<file path="src/rtl/mult_fxp_pipe.sv">
// mult_fxp_pipe: pipelined multi-lane signed fixed-point multiplier with per-beat round/saturate modes
// and valid/ready flow control; stage 1 holds raw products when more than one stage is configured.
module mult_fxp_pipe #(
  parameter int DATA_WID    = 16,
  parameter int AUG_FCT_B   = 8,
  parameter int LANES       = 4,
  parameter int PIPE_STAGES = 2
) (
  input  logic                      clk,
  input  logic                      rst_n,
  input  logic                      in_valid,
  output logic                      in_ready,
  input  logic [LANES*DATA_WID-1:0] in_a,
  input  logic [LANES*DATA_WID-1:0] in_b,
  input  logic [1:0]                in_mode,
  output logic                      out_valid,
  input  logic                      out_ready,
  output logic [LANES*DATA_WID-1:0] out_p,
  output logic [LANES-1:0]          out_sat,
  output logic                      sat_sticky,
  input  logic                      clr_sat
);
  localparam int W = DATA_WID;
  localparam int S = PIPE_STAGES;
  localparam int P = (S > 1) ? 1 : 0;
  localparam int R = S - P;
  localparam int RSH = (AUG_FCT_B > 0) ? AUG_FCT_B - 1 : 0;
  localparam logic signed [2*W:0] MAXV = {{(W+2){1'b0}}, {(W-1){1'b1}}};
  localparam logic signed [2*W:0] MINV = {{(W+2){1'b1}}, {(W-1){1'b0}}};
  localparam logic signed [2*W:0] RND = (AUG_FCT_B > 0) ? ({{(2*W){1'b0}}, 1'b1} << RSH) : '0;

  function automatic logic [2*W-1:0] mul(input logic [W-1:0] a, input logic [W-1:0] b);
    logic signed [2*W-1:0] x, y;
    x = {{W{a[W-1]}}, a};
    y = {{W{b[W-1]}}, b};
    return x * y;
  endfunction

  // one extra bit keeps the rounding add from overflowing
  function automatic logic [W:0] post(input logic [2*W-1:0] p, input logic [1:0] m);
    logic signed [2*W:0] r, s;
    logic hi, lo;
    r = $signed({p[2*W-1], p}) + (m[0] ? RND : '0);
    s = r >>> AUG_FCT_B;
    hi = m[1] & (s > MAXV);
    lo = m[1] & (s < MINV);
    return {hi | lo, hi ? MAXV[W-1:0] : lo ? MINV[W-1:0] : s[W-1:0]};
  endfunction

  logic [S-1:0]                   vld_q, go, vin;
  logic [LANES*2*W-1:0]           prod_d, pp;
  logic [1:0]                     pm;
  logic [LANES*W-1:0]             res_d;
  logic [LANES-1:0]               sat_d;
  logic [R-1:0][LANES*W-1:0]      res_q, res_src;
  logic [R-1:0][LANES-1:0]        sat_q, sat_src;
  logic                           sticky_q;

  assign vin     = S'({vld_q, in_valid});
  assign res_src = (R*LANES*W)'({res_q, res_d});
  assign sat_src = (R*LANES)'({sat_q, sat_d});

  // a stage may load when it or any stage downstream has a hole, or the output drains
  always_comb begin
    for (int k = 0; k < S; k++) begin
      go[k] = out_ready;
      for (int j = k; j < S; j++) go[k] = go[k] | ~vld_q[j];
    end
  end

  always_comb begin
    prod_d = '0;
    res_d  = '0;
    sat_d  = '0;
    for (int i = 0; i < LANES; i++) begin
      prod_d[i*2*W +: 2*W] = mul(in_a[i*W +: W], in_b[i*W +: W]);
      {sat_d[i], res_d[i*W +: W]} = post(pp[i*2*W +: 2*W], pm);
    end
  end

  generate
    if (S > 1) begin : g_raw
      logic [LANES*2*W-1:0] prod_q;
      logic [1:0]           mode_q;
      always_ff @(posedge clk or negedge rst_n) begin
        if (!rst_n) begin
          prod_q <= '0;
          mode_q <= '0;
        end else if (go[0] & in_valid) begin
          prod_q <= prod_d;
          mode_q <= in_mode;
        end
      end
      assign pp = prod_q;
      assign pm = mode_q;
    end else begin : g_comb
      assign pp = prod_d;
      assign pm = in_mode;
    end
  endgenerate

  always_ff @(posedge clk or negedge rst_n) begin
    if (!rst_n) begin
      vld_q    <= '0;
      res_q    <= '0;
      sat_q    <= '0;
      sticky_q <= 1'b0;
    end else begin
      for (int k = 0; k < S; k++) if (go[k]) vld_q[k] <= vin[k];
      for (int j = 0; j < R; j++) begin
        if (go[P+j] & vin[P+j]) begin
          res_q[j] <= res_src[j];
          sat_q[j] <= sat_src[j];
        end
      end
      sticky_q <= ~clr_sat & (sticky_q | (out_valid & out_ready & |out_sat));
    end
  end

  assign in_ready   = go[0];
  assign out_valid  = vld_q[S-1];
  assign out_p      = res_q[R-1];
  assign out_sat    = sat_q[R-1];
  assign sat_sticky = sticky_q;
endmodule

</file>
<file path="config.mk">
export PLATFORM = ihp-sg13g2
export DESIGN_NAME = mult_fxp_pipe
export DESIGN_NICKNAME = d
export VERILOG_FILES = /design/src/rtl/mult_fxp_pipe.sv
export SDC_FILE = /design/constraint.sdc
export NUM_CORES = 2
export LEC_CHECK = 0
export BUFFER_PORTS_ARGS = -buffer_cell sg13g2_buf_2
export CORE_ASPECT_RATIO = 0.8
export CORE_MARGIN = 20
export CORE_UTILIZATION = 47
export DETAILED_ROUTE_END_ITERATION = 8
export PLACE_DENSITY = 0.68
export SLEW_MARGIN = 0
export SYNTH_ARGS = -nofsm -noshare
export SYNTH_HDL_FRONTEND = slang
export SYNTH_SLANG_ARGS = --single-unit
</file>
<file path="constraint.sdc">
create_clock -name clk -period 13.3 [get_ports clk]
set_clock_uncertainty 0.05 [all_clocks]
set_input_delay 1.33 -clock clk [delete_from_list [all_inputs] [get_ports clk]]
set_output_delay 1.33 -clock clk [all_outputs]
set_load 0.1 [all_outputs]
</file>
==> results.cfg <==
[finish]
stdcell_area_um2 = 104800
synthToLayoutAreaGrowth_pct = -2.706
stdcell_count = 9712
n_antenna_cell = 0
layout_common_cells = nand2_1 (1695), xnor2_1 (1665), o21ai_1 (1149)
drive_above_1_share_pct = 3.089
nNetsFinal = 9836
final_common_cell = nand2_1

[timing]
setup_viol = 0
worst_slack_ns = 7.114
rsz0062_at_grt = false
tightestPinTransition_ns = 0.5250
tns_ns = 0
hold_violations = 0
period_share_pct = 46.51
max_slew_margin_pct = 79.06
fmax_ghz = 0.1617
finalMaxSlewViolations = 0
drv_fanout = 1
period_needed_ns = 6.186

[cts]
postCtsSetupRepairBufs = 0
cts.sinks = 173
cts_made_buffers = 49
cts.clk_slew.worst_paths_ns = 0.02
cts_root_buf = buf_16
clk_latency_ns = 0.31
cts_buffer_depth = 3
htree_num_levels = 5
hold_buffers = 0
post_cts_resized = 0
cts_tree = done

[worst_setup_path]
r2r_start = g_raw.mode_q[0]$_DFFE_PN0P_
start_kind = input pin
critPathTopFamily = XOR/XNOR gates
arrival_ns = 6.31
critPathBufInv = 6
end_kind = flop
slowest_stage = xnor2_1
cp_max_fo = 8
cpPeakStageDelay_ns = 0.47
startpoint = in_b[49]
crit_path_frequent_cell = xnor2_1
path_class = in -> reg
critPathRequiredTime_ns = 13.43

[floorplanning]
start_util_pct = 47.60
die_area_um2 = 269400
fp.coreArea_um2 = 226400
nWellTaps = 0
num_io_pins = 206
die_x_um = 575.3
die_y_um = 468.3
rows = 112

[route]
drt-pass1-iter-count = 5
drt_iter0_drc = 2936
drc = 0
vias = 60101
viasPerCell = 6.188
avgRoutedWirePerCell_um = 23.39
final_antenna_net_count = 0
drt_wl_total_um = 227200

[hold_path]
holdCritPathClass = reg -> reg
hp-start = g_raw.prod_q[112]$_DFFE_PN0P_

[placement]
io_buffers = 205
dpl.cell_count = 9650
post-place-ws_ns = 6.900
place_area_um2 = 102500
gp_congestion = 0.4926
dp_hpwl_um = 193600

[synthesis]
yosys_warnings = 1
synthSimpleGateAreaFrac_pct = 30.36
syn_nets = 10137
synthMuxAreaShare_pct = 0.7915
synth_compound_area_share_pct = 19.50
synth_xor_area_share_pct = 29.38
syn_area_per_cell_um2 = 10.77
synth.ff_latch_count = 173
synth_comb_area_leader = simple AND/OR/NAND/NOR gates
synth-seq-area-share_pct = 7.866
synth_top_flop_cell = dfrbpq_1
netlist_instances = 10002
netlist_area_um2 = 107700
ys_types = 37

[grt]
track_usage_pct = 10.47
grt_pass1_wl_um = 359000
globalRouteOverflowTotal = 0
grt_start_max_net_pins = 17
antenna_found_initial = 1
grt_pass1_vias = 58265

[power]
total_power_mw = 11.62
power_density_nw_per_um2 = 110.9
leakage_nw = 7996
peakVddDrop_v = 0.01620

[run_status]
violations = max-fanout violations
status = finished with violations

[run]
maxCapViolCount = 0
## registers in the layout, summed over array words and instances, names as in the netlist
name / cells
g_raw.mode_q: 2
g_raw.prod_q: 100
out_p: 64
out_sat: 4
sat_sticky: 1
vld_q: 2
## per-stage QoR
step	hold slack [ns]	util [%]
after floorplan	0.2124	-
after global placement	0.2228	45.30
after detailed placement	0.2269	45.30
after CTS	0.2334	46.31
after global routing	0.2459	46.31
final	0.2303	46.31
## Yosys cell counts, types with 10 or more instances
cell type     n  share of area [%]
nand2_1    1695                 11
xnor2_1    1665                 22
o21ai_1    1149                9.7
buf_1       742                5.0
nor2_1      681                4.6
a21oi_1     558                4.7
xor2_1      516                7.0
and2_1      337                2.8
inv_1       330                1.7
or2_1       284                2.4
nand2b_1    236                2.0
a21o_1      204                2.4
nand3_1     189                1.6
a22oi_1     175                1.8
dfrbpq_1    173                7.9
nor2b_1     172                1.4
buf_2       170                1.4
nand4_1     125                1.3
buf_4       112                1.5
buf_8        98                2.1
nor3_1       78               0.66
a221oi_1     63               0.85
mux2_1       47               0.79
nand3b_1     43               0.51
and3_1       42               0.50
nand2_2      26               0.26
or3_1        26               0.31
nor4_1       15               0.15
and4_1       13               0.18
or4_1        10               0.13
## final timing paths
kind	end	slack, ns	cells past startpoint
max in group asynchronous	out_p[53]$_DFFE_PN0P_	10.65	6
min in group asynchronous	g_raw.prod_q[71]$_DFFE_PN0P_	1.25	1
min	g_raw.prod_q[112]$_DFFE_PN0P_	0.23	2
min reg2reg	g_raw.prod_q[112]$_DFFE_PN0P_	0.23	2
max reg2reg	out_p[54]$_DFFE_PN0P_	9.87	18
max	g_raw.prod_q[127]$_DFFE_PN0P_	7.11	32
## report_power, final
| part | internal [mW] | total [mW] | switching [mW] |
|---|---|---|---|
| clock | 0.537 | 0.763 | 0.220 |
| combinational | 3.93 | 9.58 | 5.65 |
| sequential | 1.15 | 1.28 | 0.127 |
## tightest hold or removal path, cell delays in order, from the launching register on
cell and delay [ns]:
dfrbpq_1 0.17, nand2_1 0.04, o21ai_1 0.04
## per-layer routing
| metal | up-vias | wire length (um) | GRT usage [%] |
|---|---|---|---|
| Metal2 | 26959 | 112500 | 24.09 |
| Metal4 | 22 | 9083 | 0.1539 |
| Metal5 | - | 115 | 0 |
| Metal3 | 1592 | 105500 | 18.12 |
| Metal1 | 31528 | - | - |
## area by class of cell
cell class	count	area, um2
Fill cell	14449	121500
Multi-Input combinational cell	8367	86240
Clock inverter	13	70.76
Timing Repair Buffer	778	6018
Clock buffer	49	2223
Sequential cell	173	8475
Inverter	332	1811
## logic make-up (layout without fill, tap and decap cells)
family | count (synthesis) | after routing
simple gates | 3982 | 3982
mux | 47 | 47
buf+inv | 1462 | 1172
xor+xnor | 2181 | 2181
compound gates | 2157 | 2157
flops | 173 | 173
Power figures use the tool's default switching activity.
